--- config.mk ---
export PLATFORM = ihp-sg13g2
export DESIGN_NAME = lsu_mem_port
export DESIGN_NICKNAME = d
export VERILOG_FILES = /design/src/rtl/lsu_mem_port.sv
export SDC_FILE = /design/constraint.sdc
export NUM_CORES = 1
export LEC_CHECK = 0
export BUFFER_PORTS_ARGS = -buffer_cell sg13g2_buf_2
export CAP_MARGIN = 30
export CORE_ASPECT_RATIO = 0.6
export CORE_MARGIN = 24
export CORE_UTILIZATION = 55
export DETAILED_ROUTE_END_ITERATION = 6
export GPL_ROUTABILITY_DRIVEN = 0
export GPL_TIMING_DRIVEN = 1
export PLACE_DENSITY_LB_ADDON = 0.1
export RECOVER_POWER = 50
export SYNTH_ARGS = -nofsm -noshare
export SYNTH_HDL_FRONTEND = slang
export SYNTH_SLANG_ARGS = --single-unit
--- constraint.sdc ---
create_clock -name clk -period 1.9 [get_ports clk]
set_input_delay 0.38 -clock clk [delete_from_list [all_inputs] [get_ports clk]]
set_output_delay 0.38 -clock clk [all_outputs]
set_load 0.1 [all_outputs]
--- src/rtl/lsu_mem_port.sv ---
// ============================================================================
// lsu_mem_port : byte/half/word load-store initiator onto a word-wide data RAM,
//                with byte-lane merging and two-access split for spanning requests.
// Revision     : 1.0
// ============================================================================
`default_nettype none

module lsu_mem_port #(
  parameter int ADDR_W = 12
) (
  input  logic              clk,
  input  logic              rst_n,
  input  logic              req_valid,
  output logic              req_ready,
  input  logic              req_we,
  input  logic [ADDR_W+1:0] req_addr,
  input  logic [1:0]        req_size,
  input  logic              req_signed,
  input  logic [31:0]       req_wdata,
  output logic              resp_valid,
  output logic [31:0]       resp_rdata,
  output logic              mem_w_en,
  output logic [ADDR_W-1:0] mem_address,
  output logic [31:0]       mem_write_data,
  input  logic [31:0]       mem_read_data
);

  typedef enum logic [1:0] {
    IDLE = 2'd0,
    ACC0 = 2'd1,
    ACC1 = 2'd2,
    RESP = 2'd3
  } state_t;

  state_t              state_q, state_d;
  logic                we_q;
  logic [1:0]          off_q;
  logic [1:0]          size_q;
  logic                signed_q;
  logic [31:0]         wdata_q;
  logic [ADDR_W-1:0]   addr_q, addr_d;
  logic [31:0]         ld_q, ld_d;
  logic [31:0]         rdata_q, rdata_d;
  logic [31:0]         ld_ext;
  logic [31:0]         wr_word;
  logic [2:0]          nbytes;
  logic                span;
  logic                accessing;
  logic                in_acc1;
  logic [2:0]          lane_k;
  logic                lane_hit;

  assign nbytes    = (size_q == 2'd0) ? 3'd1 : (size_q == 2'd1) ? 3'd2 : 3'd4;
  assign span      = ({1'b0, off_q} + nbytes) > 3'd4;
  assign accessing = (state_q == ACC0) || (state_q == ACC1);
  assign in_acc1   = (state_q == ACC1);

  assign req_ready      = (state_q == IDLE) && rst_n;
  assign resp_valid     = (state_q == RESP) && rst_n;
  // Gated by rst_n so a reset during an access never commits that access.
  assign mem_w_en       = accessing && we_q && rst_n;
  assign mem_write_data = mem_w_en ? wr_word : 32'd0;
  assign mem_address    = addr_q;
  assign resp_rdata     = rdata_q;

  always_comb begin
    state_d  = state_q;
    addr_d   = addr_q;
    ld_d     = ld_q;
    rdata_d  = rdata_q;
    wr_word  = mem_read_data;
    lane_k   = 3'd0;
    lane_hit = 1'b0;
    ld_ext   = 32'd0;

    if (state_q == IDLE) begin
      ld_d = 32'd0;
    end

    // lane_k is the request byte index that lands in RAM lane l this access.
    if (accessing) begin
      for (int l = 0; l < 4; l++) begin
        lane_k   = in_acc1 ? (3'(l) + 3'd4 - {1'b0, off_q}) : (3'(l) - {1'b0, off_q});
        lane_hit = (in_acc1 || (3'(l) >= {1'b0, off_q})) && (lane_k < nbytes);
        if (lane_hit) begin
          wr_word[8*l +: 8]                   = wdata_q[{lane_k[1:0], 3'b000} +: 8];
          ld_d[{lane_k[1:0], 3'b000} +: 8]    = mem_read_data[8*l +: 8];
        end
      end
    end

    case (size_q)
      2'd0:    ld_ext = {{24{signed_q & ld_d[7]}}, ld_d[7:0]};
      2'd1:    ld_ext = {{16{signed_q & ld_d[15]}}, ld_d[15:0]};
      default: ld_ext = ld_d;
    endcase

    if (((state_q == ACC0) && !span) || in_acc1) begin
      rdata_d = we_q ? 32'd0 : ld_ext;
    end

    case (state_q)
      IDLE: begin
        if (req_valid) begin
          state_d = ACC0;
          addr_d  = req_addr[ADDR_W+1:2];
        end
      end
      ACC0: begin
        if (span) begin
          state_d = ACC1;
          addr_d  = addr_q + ADDR_W'(1);
        end else begin
          state_d = RESP;
        end
      end
      ACC1:    state_d = RESP;
      default: state_d = IDLE;
    endcase
  end

  always_ff @(posedge clk) begin
    if (!rst_n) begin
      state_q  <= IDLE;
      we_q     <= 1'b0;
      off_q    <= 2'd0;
      size_q   <= 2'd0;
      signed_q <= 1'b0;
      wdata_q  <= 32'd0;
      addr_q   <= '0;
      ld_q     <= 32'd0;
      rdata_q  <= 32'd0;
    end else begin
      state_q <= state_d;
      addr_q  <= addr_d;
      ld_q    <= ld_d;
      rdata_q <= rdata_d;
      if ((state_q == IDLE) && req_valid) begin
        we_q     <= req_we;
        off_q    <= req_addr[1:0];
        size_q   <= req_size;
        signed_q <= req_signed;
        wdata_q  <= req_wdata;
      end
    end
  end

endmodule

`default_nettype wire
--- ihp-sg13g2_excerpts/config.mk ---
# Some lines of ihp-sg13g2/config.mk
# A value set with ?= is a default, which the design's own settings replace.
export DONT_USE_CELLS += \
sg13g2_lgcp_1 \
sg13g2_sighold \
sg13g2_slgcp_1 \
sg13g2_dfrbp_2
export CORE_MARGIN ?= 17.5
export PLACE_DENSITY ?= 0.65
export MIN_ROUTING_LAYER    ?= Metal2
export MAX_ROUTING_LAYER    ?= Metal5
--- ihp-sg13g2_excerpts/tech.lef ---
# Some lines of ihp-sg13g2/lef/sg13g2_tech.lef
LAYER Metal1
  TYPE ROUTING ;
  DIRECTION HORIZONTAL ;
  PITCH 0.42 ;
  WIDTH 0.16 ;
END Metal1
LAYER Metal2
  TYPE ROUTING ;
  DIRECTION VERTICAL ;
  PITCH 0.48 ;
  WIDTH 0.20 ;
END Metal2
LAYER Metal3
  TYPE ROUTING ;
  DIRECTION HORIZONTAL ;
  PITCH 0.42 ;
  WIDTH 0.20 ;
END Metal3
LAYER Metal4
  TYPE ROUTING ;
  DIRECTION VERTICAL ;
  PITCH 0.48 ;
  WIDTH 0.20 ;
END Metal4
LAYER Metal5
  TYPE ROUTING ;
  DIRECTION HORIZONTAL ;
  PITCH 0.42 ;
  WIDTH 0.20 ;
END Metal5
# Some lines of ihp-sg13g2/lef/sg13g2_stdcell.lef
SITE CoreSite
  CLASS CORE ;
  SIZE 0.48 BY 3.78 ;
END CoreSite
--- ihp-sg13g2_excerpts/setRC.tcl ---
# Some lines of ihp-sg13g2/setRC.tcl
# Resistance in kohm and capacitance in pF, per um of wire. Final timing uses extracted values instead.
set_layer_rc -layer Metal2 -resistance 2.53519E-03 -capacitance 1.69121E-04
set_layer_rc -layer Metal3 -resistance 1.54329E-03 -capacitance 1.82832E-04
set_layer_rc -layer Metal4 -resistance 6.31424E-04 -capacitance 1.66454E-04
set_layer_rc -layer Metal5 -resistance 6.84051E-04 -capacitance 8.57431E-05
set_wire_rc -signal -resistance 2.07259E-03 -capacitance 1.73072E-04
set_wire_rc -clock -resistance 2.48603E-03 -capacitance 1.44812E-04
--- ihp-sg13g2_excerpts/cells.lib ---
/* Excerpt of the cell library that the flow read, with its values unchanged. Cells: for some kinds
   of gate, the type with the most total area after synthesis. Some cells of the worst setup path
   after layout are included. Some of that path's arcs have their delay table, with only the index
   points near the path's slews and loads. Of an arc's conditions, only those that set its delay on
   the path are kept. The other tables are samples, cut to their first index points. Other cells,
   attributes and tables are omitted. */
/* ihp-sg13g2/lib/sg13g2_stdcell_typ_1p20V_25C.lib */
library (sg13g2_stdcell_typ_1p20V_25C) {
  delay_model : table_lookup;
  capacitive_load_unit (1,pf);
  leakage_power_unit : "1pW";
  time_unit : "1ns";
  voltage_unit : "1V";
  nom_temperature : 25;
  nom_voltage : 1.2;
  operating_conditions (sg13g2_stdcell_typ_1p20V_25C) {
    process : 1;
    temperature : 25;
    voltage : 1.2;
  }
  lu_table_template (TIMING_DELAY_7x7ds1) {
    variable_1 : input_net_transition;
    variable_2 : total_output_net_capacitance;
  }
  power_lut_template (passive_POWER_7x1ds1) {
    variable_1 : input_transition_time;
  }
  cell (sg13g2_a21o_1) {
    area : 12.7008;
    pin (X) {
      direction : "output";
      function : "((A1*A2)+B1)";
      max_capacitance : 0.3;
      timing () {
        related_pin : "A2";
        timing_sense : positive_unate;
        timing_type : combinational;
        when : "!B1";
        cell_rise (TIMING_DELAY_7x7ds1) {
          index_1 ("0.0966, 0.174, 0.3294");
          index_2 ("0.001, 0.0234, 0.039");
          values ( \
            "0.117911, 0.188922, 0.232824", \
            "0.142171, 0.214277, 0.258252", \
            "0.17877, 0.252846, 0.296815" \
          );
        }
      }
    }
    pin (A1) {
      direction : "input";
      capacitance : 0.00271758;
    }
    pin (A2) {
      direction : "input";
      capacitance : 0.00280734;
    }
    pin (B1) {
      direction : "input";
      capacitance : 0.00263163;
    }
  }
  cell (sg13g2_a21oi_1) {
    area : 9.072;
    cell_leakage_power : 114.477;
    pin (Y) {
      direction : "output";
      function : "!((A1*A2)+B1)";
      max_capacitance : 0.3;
    }
    pin (A1) {
      direction : "input";
      capacitance : 0.00301392;
    }
    pin (A2) {
      direction : "input";
      capacitance : 0.00304949;
    }
    pin (B1) {
      direction : "input";
      capacitance : 0.00287829;
    }
  }
  cell (sg13g2_a22oi_1) {
    area : 10.8486;
    pin (Y) {
      direction : "output";
      function : "!((A1*A2)+(B1*B2))";
      max_capacitance : 0.3;
      timing () {
        related_pin : "B1";
        timing_sense : negative_unate;
        timing_type : combinational;
        when : "(A1 * !A2)";
        cell_fall (TIMING_DELAY_7x7ds1) {
          index_1 ("0.0186, 0.0966");
          index_2 ("0.001, 0.0234, 0.039");
          values ( \
            "0.0392895, 0.132523, 0.196442", \
            "0.0650739, 0.169775, 0.234439" \
          );
        }
      }
    }
    pin (A1) {
      direction : "input";
      capacitance : 0.00310361;
    }
    pin (A2) {
      direction : "input";
      capacitance : 0.00309569;
    }
    pin (B1) {
      direction : "input";
      capacitance : 0.00303787;
    }
    pin (B2) {
      direction : "input";
      capacitance : 0.00301539;
    }
  }
  cell (sg13g2_buf_8) {
    area : 23.5872;
    pin (X) {
      direction : "output";
      function : "A";
      max_capacitance : 2.4;
      timing () {
        related_pin : "A";
        timing_sense : positive_unate;
        timing_type : combinational;
        cell_fall (TIMING_DELAY_7x7ds1) {
          index_1 ("0.0186, 0.0966, 0.174");
          index_2 ("0.001, 0.1872, 0.312");
          values ( \
            "0.0630408, 0.128584, 0.164302", \
            "0.100198, 0.166951, 0.202729", \
            "0.124937, 0.193854, 0.229647" \
          );
        }
      }
    }
    pin (A) {
      direction : "input";
      capacitance : 0.00856578;
    }
  }
  cell (sg13g2_dfrbpq_1) {
    area : 48.9888;
    cell_leakage_power : 510.516;
    pin (Q) {
      direction : "output";
      function : "IQ";
      max_capacitance : 0.3;
    }
    pin (CLK) {
      direction : "input";
      capacitance : 0.00276968;
      internal_power () {
        rise_power (passive_POWER_7x1ds1) {
          index_1 ("0.0186, 0.0966");
          values ( \
            "0.0110468, 0.0106605" \
          );
        }
      }
    }
    pin (D) {
      direction : "input";
      capacitance : 0.00141962;
    }
    pin (RESET_B) {
      direction : "input";
      capacitance : 0.00508666;
    }
    ff (IQ,IQN) {
      clear : "RESET_B'";
      clocked_on : "CLK";
      next_state : "D";
    }
  }
  cell (sg13g2_dfrbpq_2) {
    area : 50.8032;
    pin (Q) {
      direction : "output";
      function : "IQ";
      max_capacitance : 0.6;
      timing () {
        related_pin : "CLK";
        timing_sense : non_unate;
        timing_type : rising_edge;
        cell_fall (TIMING_DELAY_7x7ds1) {
          index_1 ("0.0186, 0.0966, 0.174");
          index_2 ("0.001, 0.0468");
          values ( \
            "0.166796, 0.229169", \
            "0.204373, 0.266674", \
            "0.229688, 0.291984" \
          );
        }
      }
    }
    pin (CLK) {
      direction : "input";
      capacitance : 0.00277906;
    }
    pin (D) {
      direction : "input";
      capacitance : 0.00142328;
    }
    pin (RESET_B) {
      direction : "input";
      capacitance : 0.00513072;
    }
    ff (IQ,IQN) {
      clear : "RESET_B'";
      clocked_on : "CLK";
      next_state : "D";
    }
  }
  cell (sg13g2_mux4_1) {
    area : 38.1024;
    cell_leakage_power : 464.975;
    pin (X) {
      direction : "output";
      function : "(A0*(!S0*!S1))+(A1*(S0*!S1))+(A2*(!S0*S1))+(A3*(S0*S1))";
      max_capacitance : 0.3;
    }
    pin (A0) {
      direction : "input";
      capacitance : 0.0027824;
    }
    pin (A1) {
      direction : "input";
      capacitance : 0.00275974;
    }
    pin (A2) {
      direction : "input";
      capacitance : 0.00278105;
    }
    pin (A3) {
      direction : "input";
      capacitance : 0.00284281;
    }
    pin (S0) {
      direction : "input";
      capacitance : 0.00824878;
    }
    pin (S1) {
      direction : "input";
      capacitance : 0.00501805;
    }
  }
  cell (sg13g2_nand2_1) {
    area : 7.2576;
    cell_leakage_power : 81.2456;
    pin (Y) {
      direction : "output";
      function : "!(A*B)";
      max_capacitance : 0.3;
    }
    pin (A) {
      direction : "input";
      capacitance : 0.00288593;
    }
    pin (B) {
      direction : "input";
      capacitance : 0.00297812;
    }
  }
  cell (sg13g2_nand2b_1) {
    area : 9.072;
    pin (Y) {
      direction : "output";
      function : "!(!A_N*B)";
      max_capacitance : 0.3;
      timing () {
        related_pin : "A_N";
        timing_sense : positive_unate;
        timing_type : combinational;
        cell_fall (TIMING_DELAY_7x7ds1) {
          index_1 ("0.0186, 0.0966");
          index_2 ("0.001, 0.0234");
          values ( \
            "0.0626503, 0.158686", \
            "0.0948581, 0.191487" \
          );
        }
      }
    }
    pin (A_N) {
      direction : "input";
      capacitance : 0.00224218;
    }
    pin (B) {
      direction : "input";
      capacitance : 0.00302537;
    }
  }
  cell (sg13g2_nor2b_1) {
    area : 9.072;
    pin (Y) {
      direction : "output";
      function : "!(A+!B_N)";
      max_capacitance : 0.3;
      timing () {
        related_pin : "A";
        timing_sense : negative_unate;
        timing_type : combinational;
        cell_rise (TIMING_DELAY_7x7ds1) {
          index_1 ("0.0186, 0.0966");
          index_2 ("0.001, 0.0234, 0.039");
          values ( \
            "0.035322, 0.168088, 0.258256", \
            "0.0582541, 0.20336, 0.293643" \
          );
        }
      }
    }
    pin (A) {
      direction : "input";
      capacitance : 0.00292348;
    }
    pin (B_N) {
      direction : "input";
      capacitance : 0.00226593;
    }
  }
  cell (sg13g2_o21ai_1) {
    area : 9.072;
    cell_leakage_power : 126.64;
    pin (Y) {
      direction : "output";
      function : "!((A1+A2)*B1)";
      max_capacitance : 0.3;
    }
    pin (A1) {
      direction : "input";
      capacitance : 0.00337155;
    }
    pin (A2) {
      direction : "input";
      capacitance : 0.0033406;
    }
    pin (B1) {
      direction : "input";
      capacitance : 0.00320963;
    }
  }
}
The excerpt's cells in the synthesized netlist
Instances and area
  dfrbpq_1: count 116, area 5682.7 um2
  o21ai_1: count 140, area 1270.1 um2
  mux4_1: count 32, area 1219.3 um2
  nand2_1: count 153, area 1110.4 um2
  a21oi_1: count 109, area 988.8 um2
  a22oi_1: count 43, area 466.5 um2
  nand2b_1: count 46, area 417.3 um2
  nor2b_1: count 22, area 199.6 um2
  a21o_1: count 13, area 165.1 um2
  buf_8: count 4, area 94.3 um2
  types not in the excerpt (25): count 413, area 4102.4 um2
  total: count 1091, area 15716.5 um2

Worst setup path after layout, arc by arc
With extracted wires. A load is pins plus wire; the timer also models wire resistance, so a delay can differ from the table's value at that load.
Launch
  path kind: register to output
  clock arrival at the launching flip-flop: 0.3643 ns
Arcs
  dfrbpq_2: timing arc CLK->Q, edges rise->fall, wire delay to the input 0.0000 ns, slew at the input 0.0248 ns, output load 0.0346 pF, arc delay 0.2152 ns, arrival at the output 0.5795 ns
  buf_8: timing arc A->X, edges fall->fall, wire delay to the input 0.0005 ns, slew at the input 0.0656 ns, output load 0.0152 pF, arc delay 0.0905 ns, arrival at the output 0.6704 ns
  nor2b_1: timing arc A->Y, edges fall->rise, wire delay to the input 0.0001 ns, slew at the input 0.0228 ns, output load 0.0131 pF, arc delay 0.1084 ns, arrival at the output 0.7789 ns
  a21o_1: timing arc A2->X, edges rise->rise, wire delay to the input 0.0002 ns, slew at the input 0.1224 ns, output load 0.0039 pF, arc delay 0.1351 ns, arrival at the output 0.9142 ns
  a22oi_1: timing arc B1->Y, edges rise->fall, wire delay to the input 0.0000 ns, slew at the input 0.0325 ns, output load 0.0094 pF, arc delay 0.0796 ns, arrival at the output 0.9939 ns
  buf_4: timing arc A->X, edges fall->fall, wire delay to the input 0.0001 ns, slew at the input 0.0863 ns, output load 0.0416 pF, arc delay 0.1230 ns, arrival at the output 1.1170 ns
  buf_1: timing arc A->X, edges fall->fall, wire delay to the input 0.0006 ns, slew at the input 0.0466 ns, output load 0.0105 pF, arc delay 0.0879 ns, arrival at the output 1.2056 ns
  nand2b_1: timing arc A_N->Y, edges fall->fall, wire delay to the input 0.0002 ns, slew at the input 0.0416 ns, output load 0.0108 pF, arc delay 0.1139 ns, arrival at the output 1.3197 ns
  a21oi_2: timing arc A2->Y, edges fall->rise, wire delay to the input 0.0001 ns, slew at the input 0.0749 ns, output load 0.0285 pF, arc delay 0.1537 ns, arrival at the output 1.4735 ns
  buf_16: timing arc A->X, edges rise->rise, wire delay to the input 0.0010 ns, slew at the input 0.1407 ns, output load 0.1032 pF, arc delay 0.1277 ns, arrival at the output 1.6022 ns
End of the path
  arrival: 1.6039 ns
  data required time: 1.5200 ns
  path slack: -0.0839 ns

==> impl_results.md <==
* Clock transition at the registers of the reported paths at 30 ps
* R2R setup slack at 90 ps
* Register area share after synthesis at 0.362
* Total CTS buffers at 49
* Final Hold Fails at 0
* Number of global-route vias before repair at 9597
* Final Critical Period at 1980 ps
* Place WS at 75.5 ps
* Worst Reg2Reg Path Length in Cells at 10
* VDD IR max at 0.0157 V
* Yosys Warn Count at 1
* Fin worst setup slack at -83.9 ps
* Classification of the worst setup path: flip-flop to output port
* Power Density at 438 nW/µm²
* Post-Synthesis Cells at 1091
* Yosys top cell area share at 0.362
* Die Area at 47600 µm²
* Share of layout cells above drive strength 1 at 0.193
* Vias per inst at 6.70
* Status: finished, violations left
* Diodes inserted at 0
* Initial Util at 0.578
* Avg Cell Area, Syn at 14.4 µm²
* Synth area leaders: dfrbpq_1, o21ai_1, mux4_1
* Clk sinks at 116
* Violated checks: max-fanout violations, negative setup slack
* GR Overflow Total at 0
* Synth-to-layout area growth at 38.3%
* Number of synthesized register bits at 116
* Die width at 266 µm
* Startpoint types: flip-flop
* Origin of the worst setup path: state_q[0]
* Dpl hpwl at 38200 µm
* Num rows at 33
* Antenna-violating nets left at 0
* H-tree Lvls at 5
* Crit-path slowest cell: dfrbpq_2
* Die Height at 179 µm
* Final slew viol count at 0
* Hold_sp: req_wdata[24]
* Pwr Total at 9520 µW
* Worst path bufs/invs at 4
* CP Depth at 9
* Final Cycle Share at 1.04
* First-pass GRT wire length at 71400 µm
* CTS tree: done
* WP data required at 1520 ps
* CTS Root Buffer Type: buf_8
* IO Port Bufs at 163
* Hold Crit Class: input pin to flip-flop
* Clock Tree Buf Depth at 3
* Initial antenna violation count at 0
* Top cells by count, synth: nand2_1, o21ai_1, dfrbpq_1
* Crit path arrival time at 1600 ps
* CORE AREA at 27200 µm²
* Post-Route WL at 50500 µm
* Final setup violation count at 23
* Hold Path Cell Cnt at 3
* Cell Area, Synth at 15700 µm²
* Post-synth top area cell: dfrbpq_1
* RSZ-0062 raised after global routing: yes
* Slew headroom at 0.820
* DR iter-0 viols at 1241
* Slowest stage delay, CP at 220 ps
* # DRC at 0
* Worst Path Max Fanout at 6
* Leak Pwr at 0.541 µW
* Setup crit end kind: output port
* RR Startpoint: state_q[0]
* Most used DFF post-synth: dfrbpq_1
* Final #Nets at 1572
* Synth unique cells at 35
* Routed len/inst at 33.7 µm
* WHS Endpoint: wdata_q[24]
* Via count at 10000
* Clock latency on the worst-skew pair at 370 ps
* Crit-path cells: buf_8 > nor2b_1 > a21o_1 > a22oi_1 > buf_4 > buf_1 > nand2b_1 > a21oi_2 > buf_16
* Max-cap viol count at 0
* Tap cells at 0
* Most frequent cell after synthesis: nand2_1
* First drt pass iteration count at 5
* Tightest Pin Transition at 451 ps
* Skew final at 9.13 ps
* Pins over their fanout limit at 1
* Post-cts hold buffer count at 0
* IO Pins at 164
* Max frequency at 504 MHz
* Top Family by Delay on Critical Path: buffers and inverters
* Total track usage at 0.133
* Largest net degree at the start of global routing at 17
* FF-to-FF End: resp_rdata[21]
## final cells by class
class                      count  area, µm²
timing repair buffer         350       4450
sequential                   116       5690
inverter                      22        125
tie                          116        842
multi-input combinational    832       9070
clock buffer                  49       1500
clock inverter                12       65.3
fill                        1090       5440
## how the worst max path moves through the flow
| stage | end |
|---|---|
| finish | mem_write_data[15] |
| global route | mem_write_data[9] |
| CTS | mem_write_data[21] |
| detailed placement | mem_write_data[2] |
| global placement | mem_write_data[2] |
| floorplan | mem_write_data[0] |
## logic make-up after synthesis
logic type | Yosys count | synth area share
xor gates and xnor gates | 2 | 0.00185
other | 1 | 0.000462
DFF | 116 | 0.362
muxes | 48 | 0.0961
AOI/OAI and AO/OA | 335 | 0.212
buffers and inverters | 142 | 0.0768
and+or+nand+nor | 447 | 0.252
## per-layer routing
| layer | vias up | part of all wire | wire length (µm) | GRT usage |
|---|---|---|---|---|
| Metal3 | 680 | 0.45 | 22800 | 0.228 |
| Metal1 | 4713 | - | - | - |
| Metal2 | 4560 | 0.46 | 23300 | 0.297 |
| Metal4 | 74 | 0.073 | 3700 | 0.00870 |
| Metal5 | - | 0.014 | 724 | 0.00438 |
## timing repair
| item | 4_1_cts | 5_1_grt |
|---|---|---|
| setup buffers | 11 | 17 |
| pin swaps | 9 | 29 |
| cloned | 0 | 0 |
| resized for setup | 61 | 54 |
| endpoints found under the setup margin | 33 | 44 |
## tightest hold or removal path, delay by kind of cell
family / cells / cell delay [ps]
compound gates: 1 / 50
buf+inv: 1 / 60
simple gates: 1 / 30
## power breakdown
group | internal, µW | total (µW) | switching (µW)
Sequential | 3560 | 3700 | 133
Combinational | 824 | 2260 | 1440
Clock | 2510 | 3560 | 1050
Total | 6900 | 9520 | 2620
## state kept, by name, summed over array words and instances, names as in the netlist
name,cells
ld_q,32
mem_address,12
off_q,2
resp_rdata,32
signed_q,1
size_q,2
state_q,2
wdata_q,32
we_q,1
## cell usage in the layout, fill, tap and decap left out, drive strengths merged, types with 32 or more instances in the layout
cell type / netlist / final
a21oi: 110 / 110
a22oi: 43 / 43
and2: 34 / 34
buf: 120 / 399
dfrbpq: 116 / 116
inv: 22 / 34
mux4: 32 / 32
nand2: 155 / 155
nand2b: 46 / 46
nand3: 65 / 65
nor2: 45 / 45
o21ai: 140 / 140
tiehi: 1 / 116
## per-stage QoR
stage                     utilization  cells  instance area, µm²  hold WS [ps]  TNS (ps)
after floorplan                     -   1206               16700           278      -362
after global placement          0.717   1408               19500           272         0
after detailed placement        0.717   1408               19500           277         0
after CTS                       0.787   1480               21400           154      -242
after global routing            0.800   1497               21700           170     -2770
final                           0.800   1497               21700           190      -875
Power figures use the tool's default switching activity.
